$ cat src/rtl/fft_pkg.sv
// Shared definitions for the radix-2 FFT stage sequencer: FSM encoding,
// elaboration-time helpers and the Q-format rounding/saturation used by the twiddle table.
package fft_pkg;

    typedef enum logic [1:0] {
        ST_IDLE  = 2'd0,
        ST_READ  = 2'd1,
        ST_DRAIN = 2'd2,
        ST_DONE  = 2'd3
    } fft_state_t;

    localparam real FFT_TWO_PI = 6.283185307179586;

    // Ceiling log2, usable in constant expressions.
    function automatic int fft_clog2(input int v);
        int r;
        r = 0;
        while ((1 << r) < v) r++;
        return r;
    endfunction

    // Read-to-write distance: one cycle of RAM read latency plus the butterfly pipeline.
    function automatic int fft_dly(input int bf_lat);
        return 1 + bf_lat;
    endfunction

    // Round a real in [-1, 1] to signed Q1.(w-1) with symmetric saturation at +/-(2^(w-1)-1).
    function automatic int fft_q_sat(input real x, input int w);
        int  full;
        real scaled;
        int  r;
        full   = (1 << (w - 1)) - 1;
        scaled = x * real'(full);
        if (scaled >= 0.0) r = $rtoi(scaled + 0.5);
        else               r = -$rtoi(0.5 - scaled);
        if (r > full)       r = full;
        else if (r < -full) r = -full;
        return r;
    endfunction

endpackage

$ cat src/rtl/fft_stage_ctrl_if.sv
// Control/address bundle between the FFT sequencer and its loader, RAM and butterfly.
interface fft_stage_ctrl_if #(
    parameter int L_max = 3,
    parameter int TW_W  = 16
);
    logic                    initial_flag;
    logic                    inverse;
    logic                    wr_en;
    logic [L_max-1:0]        wr_add1;
    logic [L_max-1:0]        wr_add2;
    logic                    rd_en;
    logic [L_max-1:0]        rd_add1;
    logic [L_max-1:0]        rd_add2;
    logic signed [TW_W-1:0]  factor_re;
    logic signed [TW_W-1:0]  factor_im;
    logic                    en_multi;
    logic                    busy;
    logic                    flag_fftfinish;

    // Sequencer side.
    modport master (
        input  initial_flag, inverse,
        output wr_en, wr_add1, wr_add2, rd_en, rd_add1, rd_add2,
               factor_re, factor_im, en_multi, busy, flag_fftfinish
    );

    // Loader / datapath side.
    modport slave (
        output initial_flag, inverse,
        input  wr_en, wr_add1, wr_add2, rd_en, rd_add1, rd_add2,
               factor_re, factor_im, en_multi, busy, flag_fftfinish
    );
endinterface

$ cat src/rtl/fft_twiddle_rom.sv
// Twiddle table W^t = cos(2*pi*t/N) - j*sin(2*pi*t/N), t = 0..N/2-1, built at elaboration.
// One-cycle registered read so the coefficient lines up with RAM read data.
module fft_twiddle_rom
    import fft_pkg::*;
#(
    parameter int N    = 8,
    parameter int AW   = 2,
    parameter int TW_W = 16
)(
    input  logic                   clk,
    input  logic                   rst,
    input  logic                   en_i,
    input  logic [AW-1:0]          addr_i,
    output logic signed [TW_W-1:0] re_o,
    output logic signed [TW_W-1:0] im_o
);
    logic signed [TW_W-1:0] re_tab [N/2];
    logic signed [TW_W-1:0] im_tab [N/2];
    logic signed [TW_W-1:0] re_q;
    logic signed [TW_W-1:0] im_q;

    for (genvar k = 0; k < N/2; k++) begin : g_tab
        localparam real ANG = FFT_TWO_PI * real'(k) / real'(N);
        assign re_tab[k] = TW_W'(fft_q_sat($cos(ANG), TW_W));
        assign im_tab[k] = TW_W'(fft_q_sat(-$sin(ANG), TW_W));
    end

    // Registered lookup; holds the last coefficient while no read is issued.
    always_ff @(posedge clk or negedge rst) begin
        if (!rst) begin
            re_q <= '0;
            im_q <= '0;
        end else if (en_i) begin
            re_q <= re_tab[addr_i];
            im_q <= im_tab[addr_i];
        end
    end

    assign re_o = re_q;
    assign im_o = im_q;
endmodule

$ cat src/rtl/fft_stage_ctrl.sv
// Address/twiddle sequencer for an in-place radix-2 DIT FFT over one dual-port RAM.
// Issues N/2 butterfly reads per stage, drains the butterfly pipeline between stages
// so stage s+1 never reads a location stage s has not yet written back.
module fft_stage_ctrl
    import fft_pkg::*;
#(
    parameter int N      = 8,
    parameter int L_max  = 3,
    parameter int TW_W   = 16,
    parameter int BF_LAT = 2
)(
    input  logic              clk,
    input  logic              rst,
    fft_stage_ctrl_if.master  bus
);
    localparam int JW  = L_max - 1;
    localparam int SW  = fft_clog2(L_max + 1);
    localparam int DLY = fft_dly(BF_LAT);
    localparam int DW  = fft_clog2(DLY + 1);
    localparam int PW  = 1 + 2 * L_max;

    if (L_max != fft_clog2(N) || N < 4 || N > 4096 || BF_LAT < 1 || BF_LAT > 8) begin : g_bad_param
        $error("fft_stage_ctrl: N must be a power of two in 4..4096 with L_max = clog2(N), BF_LAT in 1..8");
    end

    fft_state_t              state_q, state_d;
    logic [JW-1:0]           j_q, j_d;
    logic [SW-1:0]           s_q, s_d;
    logic [DW-1:0]           dcnt_q, dcnt_d;
    logic                    inv_q, inv_d;

    logic                    rd_en;
    logic [L_max-1:0]        add1, add2;
    logic [JW-1:0]           low_mask, j_low, tw_idx;
    logic [L_max-1:0]        pipe_q [DLY];
    logic [PW-1:0]           wpipe_q [DLY];
    logic                    en_multi_q;
    logic                    inv_rd_q;
    logic signed [TW_W-1:0]  rom_re, rom_im;

    // State and counter registers; reset abandons any transform in flight.
    always_ff @(posedge clk or negedge rst) begin
        if (!rst) begin
            state_q <= ST_IDLE;
            j_q     <= '0;
            s_q     <= '0;
            dcnt_q  <= '0;
            inv_q   <= 1'b0;
        end else begin
            state_q <= state_d;
            j_q     <= j_d;
            s_q     <= s_d;
            dcnt_q  <= dcnt_d;
            inv_q   <= inv_d;
        end
    end

    // Next-state: walk butterflies, then hold DLY cycles so the last write lands before the next stage reads.
    always_comb begin
        state_d = state_q;
        j_d     = j_q;
        s_d     = s_q;
        dcnt_d  = dcnt_q;
        inv_d   = inv_q;
        case (state_q)
            ST_IDLE: begin
                if (bus.initial_flag) begin
                    state_d = ST_READ;
                    j_d     = '0;
                    s_d     = '0;
                    inv_d   = bus.inverse;
                end
            end
            ST_READ: begin
                if (j_q == JW'(N/2 - 1)) begin
                    state_d = ST_DRAIN;
                    dcnt_d  = '0;
                end else begin
                    j_d = j_q + JW'(1);
                end
            end
            ST_DRAIN: begin
                if (dcnt_q == DW'(DLY - 1)) begin
                    if (s_q == SW'(L_max - 1)) begin
                        state_d = ST_DONE;
                    end else begin
                        state_d = ST_READ;
                        s_d     = s_q + SW'(1);
                        j_d     = '0;
                    end
                end else begin
                    dcnt_d = dcnt_q + DW'(1);
                end
            end
            ST_DONE: state_d = ST_IDLE;
            default: state_d = ST_IDLE;
        endcase
    end

    // Butterfly addressing: A = (j/h)*2h + j%h, B = A + h, twiddle t = (j%h) << (L_max-1-s).
    always_comb begin
        low_mask = (JW'(1) << s_q) - JW'(1);
        j_low    = j_q & low_mask;
        add1     = (({1'b0, j_q} >> s_q) << (s_q + SW'(1))) | {1'b0, j_low};
        add2     = add1 | (L_max'(1) << s_q);
        tw_idx   = j_low << (SW'(JW) - s_q);
    end

    assign rd_en              = (state_q == ST_READ);
    assign bus.rd_en          = rd_en;
    assign bus.rd_add1        = rd_en ? add1 : '0;
    assign bus.rd_add2        = rd_en ? add2 : '0;
    assign bus.busy           = (state_q == ST_READ) || (state_q == ST_DRAIN);
    assign bus.flag_fftfinish = (state_q == ST_DONE);

    // Write-back path: {rd_en, rd_add1, rd_add2} delayed DLY cycles to meet the butterfly result.
    always_ff @(posedge clk or negedge rst) begin
        if (!rst) begin
            for (int i = 0; i < DLY; i++) wpipe_q[i] <= '0;
        end else begin
            wpipe_q[0] <= {rd_en, bus.rd_add1, bus.rd_add2};
            for (int i = 1; i < DLY; i++) wpipe_q[i] <= wpipe_q[i-1];
        end
    end

    assign {bus.wr_en, bus.wr_add1, bus.wr_add2} = wpipe_q[DLY-1];

    // Butterfly valid and the inverse flag of the read it belongs to, one cycle behind the read.
    always_ff @(posedge clk or negedge rst) begin
        if (!rst) begin
            en_multi_q <= 1'b0;
            inv_rd_q   <= 1'b0;
        end else begin
            en_multi_q <= rd_en;
            if (rd_en) inv_rd_q <= inv_q;
        end
    end

    fft_twiddle_rom #(
        .N    (N),
        .AW   (JW),
        .TW_W (TW_W)
    ) u_rom (
        .clk    (clk),
        .rst    (rst),
        .en_i   (rd_en),
        .addr_i (tw_idx),
        .re_o   (rom_re),
        .im_o   (rom_im)
    );

    // Conjugation for the inverse transform; symmetric saturation makes the negation overflow-free.
    assign bus.en_multi  = en_multi_q;
    assign bus.factor_re = rom_re;
    assign bus.factor_im = inv_rd_q ? -rom_im : rom_im;

    // Delayed copy of the write address, cleared on reset.
    always_ff @(posedge clk or negedge rst) begin
        if (!rst) begin
            for (int i = 0; i < DLY; i++) pipe_q[i] <= '0;
        end else begin
            pipe_q[0] <= bus.wr_add1;
            for (int i = 1; i < DLY; i++) pipe_q[i] <= pipe_q[i-1];
        end
    end

endmodule

$ cat src/flat_wrapper.sv
// flat-port wrapper written by rule: the top's interface ports become plain ports
module fft_stage_ctrl_flat import fft_pkg::*;
#(
    parameter int N      = 8,
    parameter int L_max  = 3,
    parameter int TW_W   = 16,
    parameter int BF_LAT = 2
)
  (clk, rst, bus_initial_flag, bus_inverse, bus_wr_en, bus_wr_add1, bus_wr_add2, bus_rd_en, bus_rd_add1, bus_rd_add2, bus_factor_re, bus_factor_im, bus_en_multi, bus_busy, bus_flag_fftfinish);
  fft_stage_ctrl_if #(.L_max(L_max), .TW_W(TW_W)) bus_i ();
  input  logic clk;
  input  logic rst;
  input wire logic [$bits(bus_i.initial_flag)-1:0] bus_initial_flag;
  input wire logic [$bits(bus_i.inverse)-1:0] bus_inverse;
  output wire logic [$bits(bus_i.wr_en)-1:0] bus_wr_en;
  output wire logic [$bits(bus_i.wr_add1)-1:0] bus_wr_add1;
  output wire logic [$bits(bus_i.wr_add2)-1:0] bus_wr_add2;
  output wire logic [$bits(bus_i.rd_en)-1:0] bus_rd_en;
  output wire logic [$bits(bus_i.rd_add1)-1:0] bus_rd_add1;
  output wire logic [$bits(bus_i.rd_add2)-1:0] bus_rd_add2;
  output wire logic [$bits(bus_i.factor_re)-1:0] bus_factor_re;
  output wire logic [$bits(bus_i.factor_im)-1:0] bus_factor_im;
  output wire logic [$bits(bus_i.en_multi)-1:0] bus_en_multi;
  output wire logic [$bits(bus_i.busy)-1:0] bus_busy;
  output wire logic [$bits(bus_i.flag_fftfinish)-1:0] bus_flag_fftfinish;
  assign bus_i.initial_flag = bus_initial_flag;
  assign bus_i.inverse = bus_inverse;
  assign bus_wr_en = bus_i.wr_en;
  assign bus_wr_add1 = bus_i.wr_add1;
  assign bus_wr_add2 = bus_i.wr_add2;
  assign bus_rd_en = bus_i.rd_en;
  assign bus_rd_add1 = bus_i.rd_add1;
  assign bus_rd_add2 = bus_i.rd_add2;
  assign bus_factor_re = bus_i.factor_re;
  assign bus_factor_im = bus_i.factor_im;
  assign bus_en_multi = bus_i.en_multi;
  assign bus_busy = bus_i.busy;
  assign bus_flag_fftfinish = bus_i.flag_fftfinish;
  fft_stage_ctrl #(.N(N), .L_max(L_max), .TW_W(TW_W), .BF_LAT(BF_LAT)) u_core (.clk(clk), .rst(rst), .bus(bus_i));
endmodule
$ cat config.mk
export PLATFORM = asap7
export DESIGN_NAME = fft_stage_ctrl_flat
export DESIGN_NICKNAME = d
export VERILOG_FILES = /design/src/rtl/fft_pkg.sv /design/src/rtl/fft_stage_ctrl_if.sv /design/src/rtl/fft_twiddle_rom.sv /design/src/rtl/fft_stage_ctrl.sv /design/src/flat_wrapper.sv
export SDC_FILE = /design/constraint.sdc
export NUM_CORES = 1
export LEC_CHECK = 0
export BUFFER_PORTS_ARGS = -buffer_cell BUFx2_ASAP7_75t_R
export CAP_MARGIN = 20
export CELL_PAD_IN_SITES_DETAIL_PLACEMENT = 1
export CELL_PAD_IN_SITES_GLOBAL_PLACEMENT = 2
export CORE_MARGIN = 2.5
export CORE_UTILIZATION = 38
export CORNER = BC
export DETAILED_ROUTE_END_ITERATION = 7
export PLACE_DENSITY = 0.92
export SYNTH_ARGS = -nofsm -noshare
export SYNTH_HDL_FRONTEND = slang
export SYNTH_SLANG_ARGS = --single-unit
$ cat constraint.sdc
# times in ps, capacitances in fF
create_clock -name clk -period 218 [get_ports clk]
set_input_delay 10.9 -clock clk [delete_from_list [all_inputs] [get_ports clk]]
set_output_delay 10.9 -clock clk [all_outputs]
set_load 1 [all_outputs]
Word-level counts from Yosys, hierarchy flattened
Index checks and enable logic that the tools add are counted.

storage, ports and cells
  bits in read-only memories = 0
  output and inout port bits = 49
  input port bits = 4
  word-level logic and storage cells = 75
  memories = 0
  bits in writable memories = 0
  register bits = 64
  bits in latches = 0

operators by class
  multiplexer cells = 25
  divide/modulo/power cells = 0
  shift-type cells = 5
  $mul = 0
  reduce and logical (&&, ||, !) cells = 10
  magnitude comparators = 1
  bitwise logic cells = 4
  add/subtract/negate cells = 6
  equal/unequal tests = 12

operators with widths
  operator                                                           number
  16-bit two-way mux                                                 5
  16-bit binary-select mux with 2-bit select                         2
  2-bit two-way mux                                                  12
  16-bit negator                                                     1
  2-bit == test, second input constant                               5
  2-bit != test, second input constant                               5
  2-bit case mux with 2 select lines                                 2
  2-bit case mux with 4 select lines                                 1
  2-bit by 1-bit adder with 2-bit output, second input constant      3
  3-bit two-way mux                                                  2
  2-bit case mux with 3 select lines                                 1
  3-bit AND reduction                                                2
  5-bit AND reduction                                                1
  4-bit AND reduction                                                1
  2-bit nonzero test                                                 2
  3-bit greater-or-equal comparator, second input constant           1
  2-bit inverter with 3-bit output                                   1
  3-bit by 2-bit OR with 3-bit output                                1
  3-bit OR                                                           1
  3-bit nonzero test                                                 1
  1-bit by 2-bit left shift with 3-bit output, first input constant  1
  3-bit by 2-bit left shift with 3-bit output                        1
  2-bit by 2-bit right shift with 3-bit output                       1
  2-bit bitwise AND                                                  1
  9 further kinds                                                    9

Depth between registers and ports, before layout
Gate-level depths: netlist of the first run.

  depth in word-level cells = 8
  mapped depth = 6
  gate-level depth less buffers = 5

Hierarchy
Synthesis of the first run repeated with hierarchy kept, for this count alone.

second synthesis, totals
  cell total of the unflattened synthesis = 232
  area total of the unflattened synthesis = 31.522 µm²

modules (own cells, without submodules)
  module           instances  area an instance (µm²)  sequential area each (µm²)  cells an instance
  fft_stage_ctrl   1          24.451                  11.751                      172
  fft_twiddle_rom  1          7.071                   3.033                       60

Worst setup path before layout of the first run
OpenSTA, ideal clock, no wires.

  path type = register -> register
  start = register u_core.state_q[0]
  end = register u_core.u_rom.re_q[1] (netlist: u_core.u_rom.re_o[1])
  buffers on the path = 1
  setup time = 14.7 ps
  stages on the path, launching flop included = 7
  period minus slack after synthesis = 154.1 ps
  setup slack = 63.9 ps
  data required time = 203.3 ps
  arrival = 139.4 ps
  cells stage by stage = DFFASRHQNx1 -> INVx4 -> NAND2x2 -> INVx4 -> BUFx12f -> AND3x2 -> AO21x2

on the way
  word-level cells in the longest chain between the ends = 1

RTL lines
  element                                   RTL line               text
  start: declaration                        fft_stage_ctrl.sv:26   fft_state_t state_q, state_d;
  start signal: assignment                  fft_stage_ctrl.sv:50   state_q <= state_d;
  2-bit by 1-bit == test with 1-bit output  fft_stage_ctrl.sv:109  assign rd_en = (state_q == ST_READ);
  net bus_rd_en                             flat_wrapper.sv:18     output wire logic [$bits(bus_i.rd_en)-1:0] bus_rd_en;
  end signal: assignment                    fft_twiddle_rom.sv:34  re_q <= re_tab[addr_i];
  end: declaration                          fft_twiddle_rom.sv:19  logic signed [TW_W-1:0] re_q;

The timed path passes the listed nets, and every way through them passes these cells.
A chain may end at the register's enable or synchronous reset.

Worst setup path after layout of the first run
  start = register u_core.s_q[1]
  end = output bus_rd_add2[2]

on the way
  word-level cells in the longest chain between the ends = 5
  elaborated cells between the ends (all ways) = 7
  those cells by class = add/sub (1); shift (3); mux (1); bitwise (2)

RTL lines
  element                                                                                                        RTL line               text
  start: declaration                                                                                             fft_stage_ctrl.sv:28   logic [SW-1:0] s_q, s_d;
  start signal: assignment                                                                                       fft_stage_ctrl.sv:46   s_q <= '0;
  start signal: assignment                                                                                       fft_stage_ctrl.sv:52   s_q <= s_d;
  2-bit by 1-bit adder with 2-bit output / 2-bit by 2-bit right shift with 3-bit output (equally long branches)  fft_stage_ctrl.sv:104  add1 = (({1'b0, j_q} >> s_q) << (s_q + SW'(1))) | {1'b0, j_low};
  3-bit by 2-bit left shift with 3-bit output                                                                    fft_stage_ctrl.sv:104
  3-bit by 2-bit OR with 3-bit output                                                                            fft_stage_ctrl.sv:104
  3-bit OR (*)                                                                                                   fft_stage_ctrl.sv:105  add2 = add1 | (L_max'(1) << s_q);
  3-bit two-way mux (*)                                                                                          fft_stage_ctrl.sv:112  assign bus.rd_add2 = rd_en ? add2 : '0;
  end: declaration                                                                                               flat_wrapper.sv:20     output wire logic [$bits(bus_i.rd_add2)-1:0] bus_rd_add2;

Every way passes the cells marked *; elsewhere a longest branch is shown, timed or not.

==> results of run 1 <==
## placed cells by master (no fill, tap or decap), types with 2 or more instances in the layout
| cell type | instances |
|---|---|
| TIEHIx1 | 39 |
| NAND2x1 | 3 |
| AOI22x1 | 2 |
| OA21x2 | 5 |
| INVx1 | 33 |
| XNOR2x2 | 3 |
| AO21x2 | 2 |
| NOR2x1 | 8 |
| BUFx3 | 5 |
| INVx4 | 3 |
| OAI22x1 | 4 |
| AO21x1 | 11 |
| OR4x1 | 2 |
| AND2x2 | 5 |
| BUFx2 | 62 |
| OA211x2 | 4 |
| AND3x1 | 9 |
| DFFASRHQNx1 | 39 |
| AOI21x1 | 6 |
| OAI21x1 | 2 |
| OR3x1 | 3 |
## layout make-up
| class | count | area [um2] |
|---|---|---|
| fill | 476 | 34.8 |
| sequential | 39 | 14.8 |
| multi-input combinational | 74 | 7.68 |
| timing repair buffer | 62 | 4.59 |
| tap | 60 | 1.75 |
| inverter | 36 | 1.71 |
| tie | 39 | 1.71 |
| clock buffer | 6 | 0.598 |
| clock inverter | 2 | 0.175 |
## state kept, by name (all words and copies together), names as in the netlist
register / count
u_core.bus.wr_add1: 3
u_core.state_q: 2
u_core.inv_rd_q: 1
u_core.bus.wr_add2: 3
u_core.j_q: 2
u_core.s_q: 2
u_core.inv_q: 1
u_core.wpipe_q: 13
u_core.bus.en_multi: 1
u_core.bus.wr_en: 1
u_core.u_rom.im_o: 3
u_core.dcnt_q: 2
u_core.u_rom.re_o: 5
## worst register-to-register path, delay by kind of cell (launching register included)
family | cells | stage delay, ps
buffers and inverters | 2 | 32
DFF | 1 | 54
AOI/OAI and AO/OA | 2 | 46
and+or+nand+nor | 1 | 23
## cell families (layout without fill, tap and decap cells)
logic type	count (synthesis)	after routing	synth area share [%]
other	1	39	0.161
flip-flops	39	39	54.4
AND/OR/NAND/NOR	34	34	11.4
XOR/XNOR	4	4	2.36
AO/OA/AOI/OAI	36	36	14.5
buffers and inverters	72	106	17.2
## cells in the mapped netlist
master	instances	share of area [%]
AOI21x1	6	2.6
AO21x2	2	0.75
XNOR2x2	3	1.8
AOI22x1	2	1.1
OA211x2	4	1.7
TIEHIx1	1	0.16
AND3x2	1	0.38
OR4x1	2	0.75
OR2x2	1	0.32
NAND2x2	1	0.54
AND3x1	9	2.9
AND2x2	5	1.6
NAND2x1	3	0.97
INVx1	33	5.3
BUFx2	30	8.0
BUFx3	3	0.97
AO21x1	11	3.5
OA21x2	5	1.9
XOR2x2	1	0.59
OAI21x1	2	0.86
INVx4	3	0.97
BUFx6f	1	0.54
OR3x1	3	0.97
AND4x1	1	0.38
DFFASRHQNx1	39	54
OAI22x1	4	2.1
BUFx4f	1	0.43
BUFx12f	1	0.97
NOR2x1	8	2.6
## repair_timing
| action | 4_1_cts | 5_1_grt |
|---|---|---|
| hold buffers | 5 | 0 |
| hold endpoints to repair | 42 | 0 |
| endpoints found under the setup margin | 0 | 2 |
| setup buffers | 0 | 3 |
## metrics by stage
| stage | std cells | utilization, % | hold WS (ps) |
|---|---|---|---|
| finish | 318 | 48.7 | -0.488 |
| global route | 318 | 48.7 | 1.47 |
| CTS | 315 | 48.3 | 2.12 |
| detailed placement | 302 | 46.6 | 26.1 |
| global placement | 302 | 46.6 | 26.1 |
| floorplan | 224 | - | -6.00 |
## worst max path at each step
stage          cells after the start                     startpoint                                to
5_1_grt                            5      u_core.s_q[1]$_DFFE_PN0P_                    bus_rd_add2[2]
6_report                           5      u_core.s_q[1]$_DFFE_PN0P_                    bus_rd_add2[2]
2_1_floorplan                      6  u_core.state_q[0]$_DFFE_PN0P_  u_core.u_rom.re_o[1]$_DFFE_PN0P_
3_5_place_dp                       4      u_core.j_q[0]$_DFFE_PN0P_  u_core.u_rom.re_o[1]$_DFFE_PN0P_
4_1_cts                            4      u_core.j_q[0]$_DFFE_PN0P_                    bus_rd_add1[1]
3_3_place_gp                       4      u_core.j_q[0]$_DFFE_PN0P_  u_core.u_rom.re_o[1]$_DFFE_PN0P_
## power breakdown
part / switching [mW] / internal [mW] / total (mW)
Sequential: 0.0725 / 0.387 / 0.459
Combinational: 0.334 / 0.349 / 0.682
Clock: 0.0958 / 0.0688 / 0.165
## layer usage
metal	GRT usage, %	wire (um)
M7	0	0
M6	0	0
M5	1.25	22
M4	1.87	50
M3	8.31	298
M2	6.95	186
==> results.sh, run 1 <==
export IMPL_grt_ovfl_total=0
export IMPL_failed_checks="negative hold slack"
export IMPL_gp_congestion=0.510
export IMPL_ys_warnings_count=1
export IMPL_io_buffers=52
export IMPL_hold_ws_ps=-0.488
export IMPL_final_area_um2=33.0
export IMPL_cp_top_family="flip-flops"
export IMPL_vdd_ir_drop_max_mv=6.81
export IMPL_place_hpwl_um=452
export IMPL_clock_sinks=39
export IMPL_cp_max_fo=9
export IMPL_ctsResizeCount=0
export IMPL_core_um2=67.8
export IMPL_layout_nets=261
export IMPL_area_growth_pct=21.3
export IMPL_setup_violations=0
export IMPL_ys_seq_area_share_pct=54.4
export IMPL_pin_count=53
export IMPL_grt_pass1_wl_um=856
export IMPL_grt_total_usage_pct=3.80
export IMPL_slew_headroom_pct=60.7
export IMPL_regToRegStartpoint="u_core.state_q[0]$_DFFE_PN0P_"
export IMPL_clock_skew_ps=3.80
export IMPL_rows=30
export IMPL_p_per_area_nw_per_um2=39600
export IMPL_cap_violations=0
export IMPL_status="finished with violations"
export IMPL_grt_setup_unrepaired="no"
export IMPL_dieArea_um2=181
export IMPL_syn_area_um2=27.2
export IMPL_grt_max_degree=40
export IMPL_clk_pin_slew_ps=28
export IMPL_initial_utilization_pct=40.1
export IMPL_period_share_pct=93.2
export IMPL_cp_cell_sequence="INVx4 -> AND2x2 -> AO21x1 -> AND2x2 -> BUFx2"
export IMPL_clkLatencyLatePin_ps=40
export IMPL_slowest_stage="DFFASRHQNx1"
export IMPL_drt_vias_per_instance=5.35
export IMPL_wire_per_inst_um=1.75
export IMPL_dr_pass1_iters=2
export IMPL_drt_wl_total_um=558
export IMPL_cp_required_ps=207
export IMPL_tns_ps=0
export IMPL_report_final_slew_viol_count=0
export IMPL_max_clock_freq_mhz=4920
export IMPL_synth_seq_cells=39
export IMPL_cts_tree="built"
export IMPL_arrival_ps=192
export IMPL_crit_path_max_incr_delay_ps=71
export IMPL_placed_area_um2=31.6
export IMPL_r2r_slack_ps=51
export IMPL_die_y_um=13.5
export IMPL_drive_gt1_share_pct=37.2
export IMPL_min_path_type="in2async"
export IMPL_cp_num_buf_inv=2
export IMPL_startpoint_type="flop"
export IMPL_r2r_end="u_core.u_rom.im_o[15]$_DFFE_PN0P_"
export IMPL_die_w_um=13.5
export IMPL_n_antenna_cell=0
export IMPL_r2r_cells=5
export IMPL_fin_crit_ps=203
export IMPL_syn_inst=186
export IMPL_cts_buffers_inserted=5
export IMPL_cp_end_kind="output pin"
export IMPL_htreeDepth=2
export IMPL_cts_max_path_buffers=2
export IMPL_root_buffer="BUFx2"
export IMPL_syn_mean_instance_area_um2=0.146
export IMPL_remaining_drc_errors=0
export IMPL_path_common_cell="AND2x2"
export IMPL_setup_slack_ps=14.9
export IMPL_p_total_mw=1.31
export IMPL_dp_slack_ps=54.5
export IMPL_worst_pin_slew_ps=126
export IMPL_drt_iter0_markers=85
export IMPL_vias=1700
export IMPL_grt_pass1_vias=1611
export IMPL_path_class="reg2out"
export IMPL_leakagePower_nw=14.0
export IMPL_synth_cell_type_count=29
export IMPL_final_hold_viol_count=1
export IMPL_postRouteAntennaNets=0
Power figures use the tool's default switching activity.
==> run 2: changes to the inputs <==
--- a/config.mk
+++ b/config.mk
@@ -10,10 +10,10 @@
 export CELL_PAD_IN_SITES_DETAIL_PLACEMENT = 1
 export CELL_PAD_IN_SITES_GLOBAL_PLACEMENT = 2
 export CORE_MARGIN = 2.5
-export CORE_UTILIZATION = 38
+export CORE_UTILIZATION = 32
 export CORNER = BC
 export DETAILED_ROUTE_END_ITERATION = 7
-export PLACE_DENSITY = 0.92
+export PLACE_DENSITY = 0.81
 export SYNTH_ARGS = -nofsm -noshare
 export SYNTH_HDL_FRONTEND = slang
 export SYNTH_SLANG_ARGS = --single-unit
==> results.sh, run 2 (synthesis results as in run 1) <==
export IMPL_initial_utilization_pct=33.2
export IMPL_drt_iter0_markers=71
export IMPL_final_hold_viol_count=0
export IMPL_io_buffers=52
export IMPL_ctsResizeCount=0
export IMPL_setup_violations=0
export IMPL_fillers=542
export IMPL_ff_latch_area_um2=14.8
export IMPL_path_class="reg2out"
export IMPL_cp_max_fo=11
export IMPL_leakagePower_nw=14.1
export IMPL_layout_nets=259
export IMPL_grt_setup_unrepaired="no"
export IMPL_report_final_slew_viol_count=0
export IMPL_placed_area_um2=31.8
export IMPL_largest_reg_flops=13
export IMPL_vdd_ir_drop_max_mv=6.96
export IMPL_gp_congestion=0.500
export IMPL_worst_pin_slew_ps=126
export IMPL_cts_tree="built"
export IMPL_clkLatencyLatePin_ps=39
export IMPL_multi_input_area_um2=7.68
export IMPL_p_total_mw=1.30
export IMPL_grt_max_degree=40
export IMPL_fin_util_pct=40.4
export IMPL_cts_max_path_buffers=2
export IMPL_die_w_um=14.2
export IMPL_slew_headroom_pct=60.7
export IMPL_clock_sinks=39
export IMPL_r2r_slack_ps=41
export IMPL_cp_end_kind="output pin"
export IMPL_largest_register="u_core.wpipe_q"
export IMPL_core_um2=81.8
export IMPL_clock_skew_ps=3.39
export IMPL_drt_vias_per_instance=5.20
export IMPL_n_antenna_cell=0
export IMPL_dr_pass1_iters=3
export IMPL_cap_violations=0
export IMPL_fin_crit_ps=208
export IMPL_final_area_um2=33.1
export IMPL_remaining_drc_errors=0
export IMPL_die_y_um=14.2
export IMPL_period_share_pct=95.2
export IMPL_drt_wl_total_um=547
export IMPL_layout_common_cells="61 x BUFx2, 39 x DFFASRHQNx1, 39 x TIEHIx1"
export IMPL_htreeDepth=2
export IMPL_tns_ps=0
export IMPL_grt_pass1_vias=1600
export IMPL_place_hpwl_um=441
export IMPL_dieArea_um2=202
export IMPL_startpoint_type="flop"
export IMPL_cts_buffers_inserted=5
export IMPL_postRouteAntennaNets=0
export IMPL_status="completed"
export IMPL_cp_required_ps=207
export IMPL_rows=33
export IMPL_grt_ovfl_total=0
export IMPL_hold_ws_ps=2.78
export IMPL_area_growth_pct=21.7
export IMPL_vias=1675
export IMPL_drive_gt1_share_pct=36.7
export IMPL_arrival_ps=197
export IMPL_root_buffer="BUFx2"
export IMPL_wire_per_inst_um=1.70
export IMPL_p_per_area_nw_per_um2=39400
export IMPL_grt_pass1_wl_um=847
export IMPL_grt_total_usage_pct=3.30
export IMPL_pin_count=53
export IMPL_min_path_type="in2async"
export IMPL_max_clock_freq_mhz=4820
export IMPL_mostFrequentLayoutCell="BUFx2"
export IMPL_clk_pin_slew_ps=27
run 2: cell types whose count changed in the layout (fill, tap and decap cells not counted), sizes merged:
cell,previous run,this run
BUF,68,67
INV,38,37
run 2: what timing repair did:
| item | 4_1_cts | 5_1_grt |
|---|---|---|
| hold endpoints to repair | 42 | 0 |
| setup endpoints to repair | 0 | 2 |
| setup buffers | 0 | 2 |
| hold buffers | 4 | 0 |
run 2: worst paths after layout:
check	from	end	depth (start not counted)
worst max-delay path	u_core.j_q[0]$_DFFE_PN0P_	bus_rd_add1[1]	4
worst min register to register	u_core.wpipe_q[19]$_DFF_PN0_	u_core.wpipe_q[12]$_DFF_PN0_	1
worst max register to register	u_core.state_q[1]$_DFFE_PN0P_	u_core.u_rom.im_o[15]$_DFFE_PN0P_	4
max in group asynchronous	rst	u_core.wpipe_q[10]$_DFF_PN0_	2
min in group clk	bus_inverse	u_core.inv_q$_DFFE_PN0P_	4
worst min-delay path	rst	u_core.u_rom.im_o[0]$_DFFE_PN0P_	2
run 2: metrics by stage:
step | setup WS [ps] | instances
global placement | 42.5 | 308
detailed placement | 39.4 | 308
finish | 10.4 | 322
CTS | 5.52 | 320
floorplan | 63.9 | 224
global route | 0.420 | 322
run 2: worst max-delay path, cell delays in order (launching register included):
cell         delay (ps)
DFFASRHQNx1          74
INVx1                29
AND3x1               22
OA21x2               17
BUFx2                14
run 2: final cells by class:
class | count | share of cell area (%)
sequential | 39 | 44.7
multi-input combinational | 74 | 23.2
timing repair buffer | 60 | 13.4
tap | 66 | 5.82
inverter | 36 | 5.16
tie | 39 | 5.16
clock buffer | 7 | 2.34
clock inverter | 1 | 0.220
run 2: per-layer routing:
layer | GRT usage (%) | wire length [um] | share of wire (%) | vias up
M7 | 0 | 0 | 0 | -
M6 | 0 | 0 | 0 | 0
M5 | 0.709 | 16 | 2.9 | 0
M4 | 1.81 | 54 | 9.9 | 30
M3 | 6.93 | 272 | 50 | 78
M2 | 6.55 | 203 | 37 | 919
M1 | - | - | - | 648
run 2: power by group:
part / total [mW] / switching [mW] / internal (mW)
Sequential: 0.471 / 0.0839 / 0.387
Combinational: 0.659 / 0.319 / 0.340
Clock: 0.175 / 0.0897 / 0.0853
==> run 3: changes to the inputs <==
--- a/config.mk
+++ b/config.mk
@@ -13,7 +13,7 @@
 export CORE_UTILIZATION = 32
 export CORNER = BC
 export DETAILED_ROUTE_END_ITERATION = 7
-export PLACE_DENSITY = 0.81
+export PLACE_DENSITY_LB_ADDON = 0.1
 export SYNTH_ARGS = -nofsm -noshare
 export SYNTH_HDL_FRONTEND = slang
 export SYNTH_SLANG_ARGS = --single-unit
==> constraint.sdc (replaced) <==
# times in ps, capacitances in fF
create_clock -name clk -period 200 [get_ports clk]
set_input_delay 10 -clock clk [delete_from_list [all_inputs] [get_ports clk]]
set_output_delay 10 -clock clk [all_outputs]
set_load 1 [all_outputs]
==> results.sh, run 3 (synthesis results as in run 1) <==
export IMPL_status="completed"
export IMPL_arrival_ps=183
export IMPL_use_m4_pct=2.11
export IMPL_die_y_um=14.2
export IMPL_grt_pass1_vias=1546
export IMPL_startpoint_type="flop"
export IMPL_clk_pin_slew_ps=26
export IMPL_grt_max_degree=40
export IMPL_cp_required_ps=190
export IMPL_layout_nets=265
export IMPL_wl_m3_um=245
export IMPL_r2r_cells=6
export IMPL_grt_ovfl_total=0
export IMPL_cp_max_fo=8
export IMPL_fin_util_pct=41.0
export IMPL_comb_power_share_pct=53.0
export IMPL_wl_m4_um=57
export IMPL_drt_vias_per_instance=5.16
export IMPL_n_antenna_cell=0
export IMPL_dieArea_um2=202
export IMPL_cap_violations=0
export IMPL_p_total_mw=1.43
export IMPL_top_usage_layer="M2"
export IMPL_worstHoldStart="bus_inverse"
export IMPL_io_buffers=52
export IMPL_r2r_end="u_core.u_rom.re_o[14]$_DFFE_PN0P_"
export IMPL_final_hold_viol_count=0
export IMPL_layout_common_cells="63 x BUFx2, 39 x DFFASRHQNx1, 39 x TIEHIx1"
export IMPL_grt_total_usage_pct=3.31
export IMPL_largest_reg_flops=13
export IMPL_min_path_type="in2reg"
export IMPL_hold_ws_ps=4.89
export IMPL_regToRegStartpoint="u_core.state_q[0]$_DFFE_PN0P_"
export IMPL_vias=1694
export IMPL_p_switching_mw=0.539
export IMPL_htreeDepth=2
export IMPL_period_share_pct=96.3
export IMPL_gp_congestion=0.494
export IMPL_wire_per_inst_um=1.66
export IMPL_clkLatencyLatePin_ps=40
export IMPL_vdd_ir_drop_max_mv=7.21
export IMPL_drt_iter0_markers=65
export IMPL_cp_end_kind="output pin"
export IMPL_tns_ps=0
export IMPL_p_per_area_nw_per_um2=42800
export IMPL_area_growth_pct=23.2
export IMPL_core_um2=81.8
export IMPL_hold_end="u_core.inv_q$_DFFE_PN0P_"
export IMPL_cts_max_path_buffers=2
export IMPL_hold_depth=4
export IMPL_report_final_slew_viol_count=0
export IMPL_gr_usage_m3_pct=6.04
export IMPL_remaining_drc_errors=0
export IMPL_slew_headroom_pct=60.1
export IMPL_switching_share_pct=37.6
export IMPL_leakagePower_nw=14.4
export IMPL_grtUsagem2_pct=6.87
export IMPL_postRouteAntennaNets=0
export IMPL_clock_skew_ps=3.80
export IMPL_r2r_slack_ps=32
export IMPL_grt_setup_unrepaired="yes"
export IMPL_pin_count=53
export IMPL_place_hpwl_um=426
export IMPL_path_class="reg2out"
export IMPL_initial_utilization_pct=33.2
export IMPL_largest_register="u_core.wpipe_q"
export IMPL_setup_slack_ps=7.33
export IMPL_max_clock_freq_mhz=5190
export IMPL_rows=33
export IMPL_drive_gt1_share_pct=38.2
export IMPL_p_int_mw=0.893
export IMPL_dr_pass1_iters=2
export IMPL_mostFrequentLayoutCell="BUFx2"
export IMPL_drt_wl_total_um=543
export IMPL_p_seq_share_pct=34.7
export IMPL_worst_pin_slew_ps=128
export IMPL_die_w_um=14.2
export IMPL_dp_slack_ps=38.2
export IMPL_wl_m2_um=211
export IMPL_fin_crit_ps=193
export IMPL_ctsResizeCount=0
export IMPL_grt_pass1_wl_um=845
export IMPL_cts_buffers_inserted=5
export IMPL_cts_tree="built"
export IMPL_setup_violations=0
export IMPL_root_buffer="BUFx2"
export IMPL_clock_power_share_pct=12.3
export IMPL_clock_sinks=39
-- run 3: how the worst max path moves through the flow --
stage                             startpoint                                 to  slack [ps]
6_report           u_core.s_q[0]$_DFFE_PN0P_                     bus_rd_add2[2]           7
2_1_floorplan  u_core.state_q[0]$_DFFE_PN0P_   u_core.u_rom.re_o[1]$_DFFE_PN0P_          46
3_3_place_gp   u_core.state_q[0]$_DFFE_PN0P_  u_core.u_rom.im_o[15]$_DFFE_PN0P_          40
5_1_grt        u_core.state_q[0]$_DFFE_PN0P_                     bus_rd_add1[2]          -1
3_5_place_dp   u_core.state_q[0]$_DFFE_PN0P_  u_core.u_rom.im_o[15]$_DFFE_PN0P_          38
4_1_cts        u_core.state_q[0]$_DFFE_PN0P_                     bus_rd_add1[2]           3
-- run 3: layout make-up --
class	instances	area [um2]
timing repair buffer	66	4.94
tap	66	1.92
inverter	36	1.71
sequential	39	14.8
fill	534	48.3
tie	39	1.71
clock inverter	1	0.0875
clock buffer	7	0.671
multi-input combinational	74	7.68
-- run 3: power by group through the flow --
stage | sequential [mW] | combinational [mW] | clock, mW
6_report | 0.498 | 0.759 | 0.176
5_1_grt | 0.505 | 0.817 | 0.192
4_1_cts | 0.505 | 0.743 | 0.182
3_5_place_dp | 0.514 | 0.739 | 0
3_3_place_gp | 0.514 | 0.738 | 0
2_1_floorplan | 0.491 | 0.623 | 0
-- run 3: critical path, stage by stage (launching register included) --
cell and delay [ps]:
DFFASRHQNx1 66, AND2x2 30, AO21x1 17, AND2x2 15, BUFx2 14
-- run 3: timing repair --
action	in CTS	in global routing
hold endpoints to repair	42	1
hold buffers	4	1
pin swaps	0	1
endpoints found under the setup margin	1	5
setup buffers	1	5
-- run 3: metal layers --
metal	vias to the layer above	part of all wire, %
M1	660	-
M2	921	39
M3	78	45
M4	35	10
M5	0	5.5
M6	0	0
M7	-	0
-- run 3: metrics by stage --
| step | instances | area, um2 |
|---|---|---|
| 2_1_floorplan | 224 | 28.9 |
| 3_3_place_gp | 309 | 31.9 |
| 3_5_place_dp | 309 | 31.9 |
| 4_1_cts | 322 | 33.0 |
| 5_1_grt | 328 | 33.5 |
| 6_report | 328 | 33.5 |
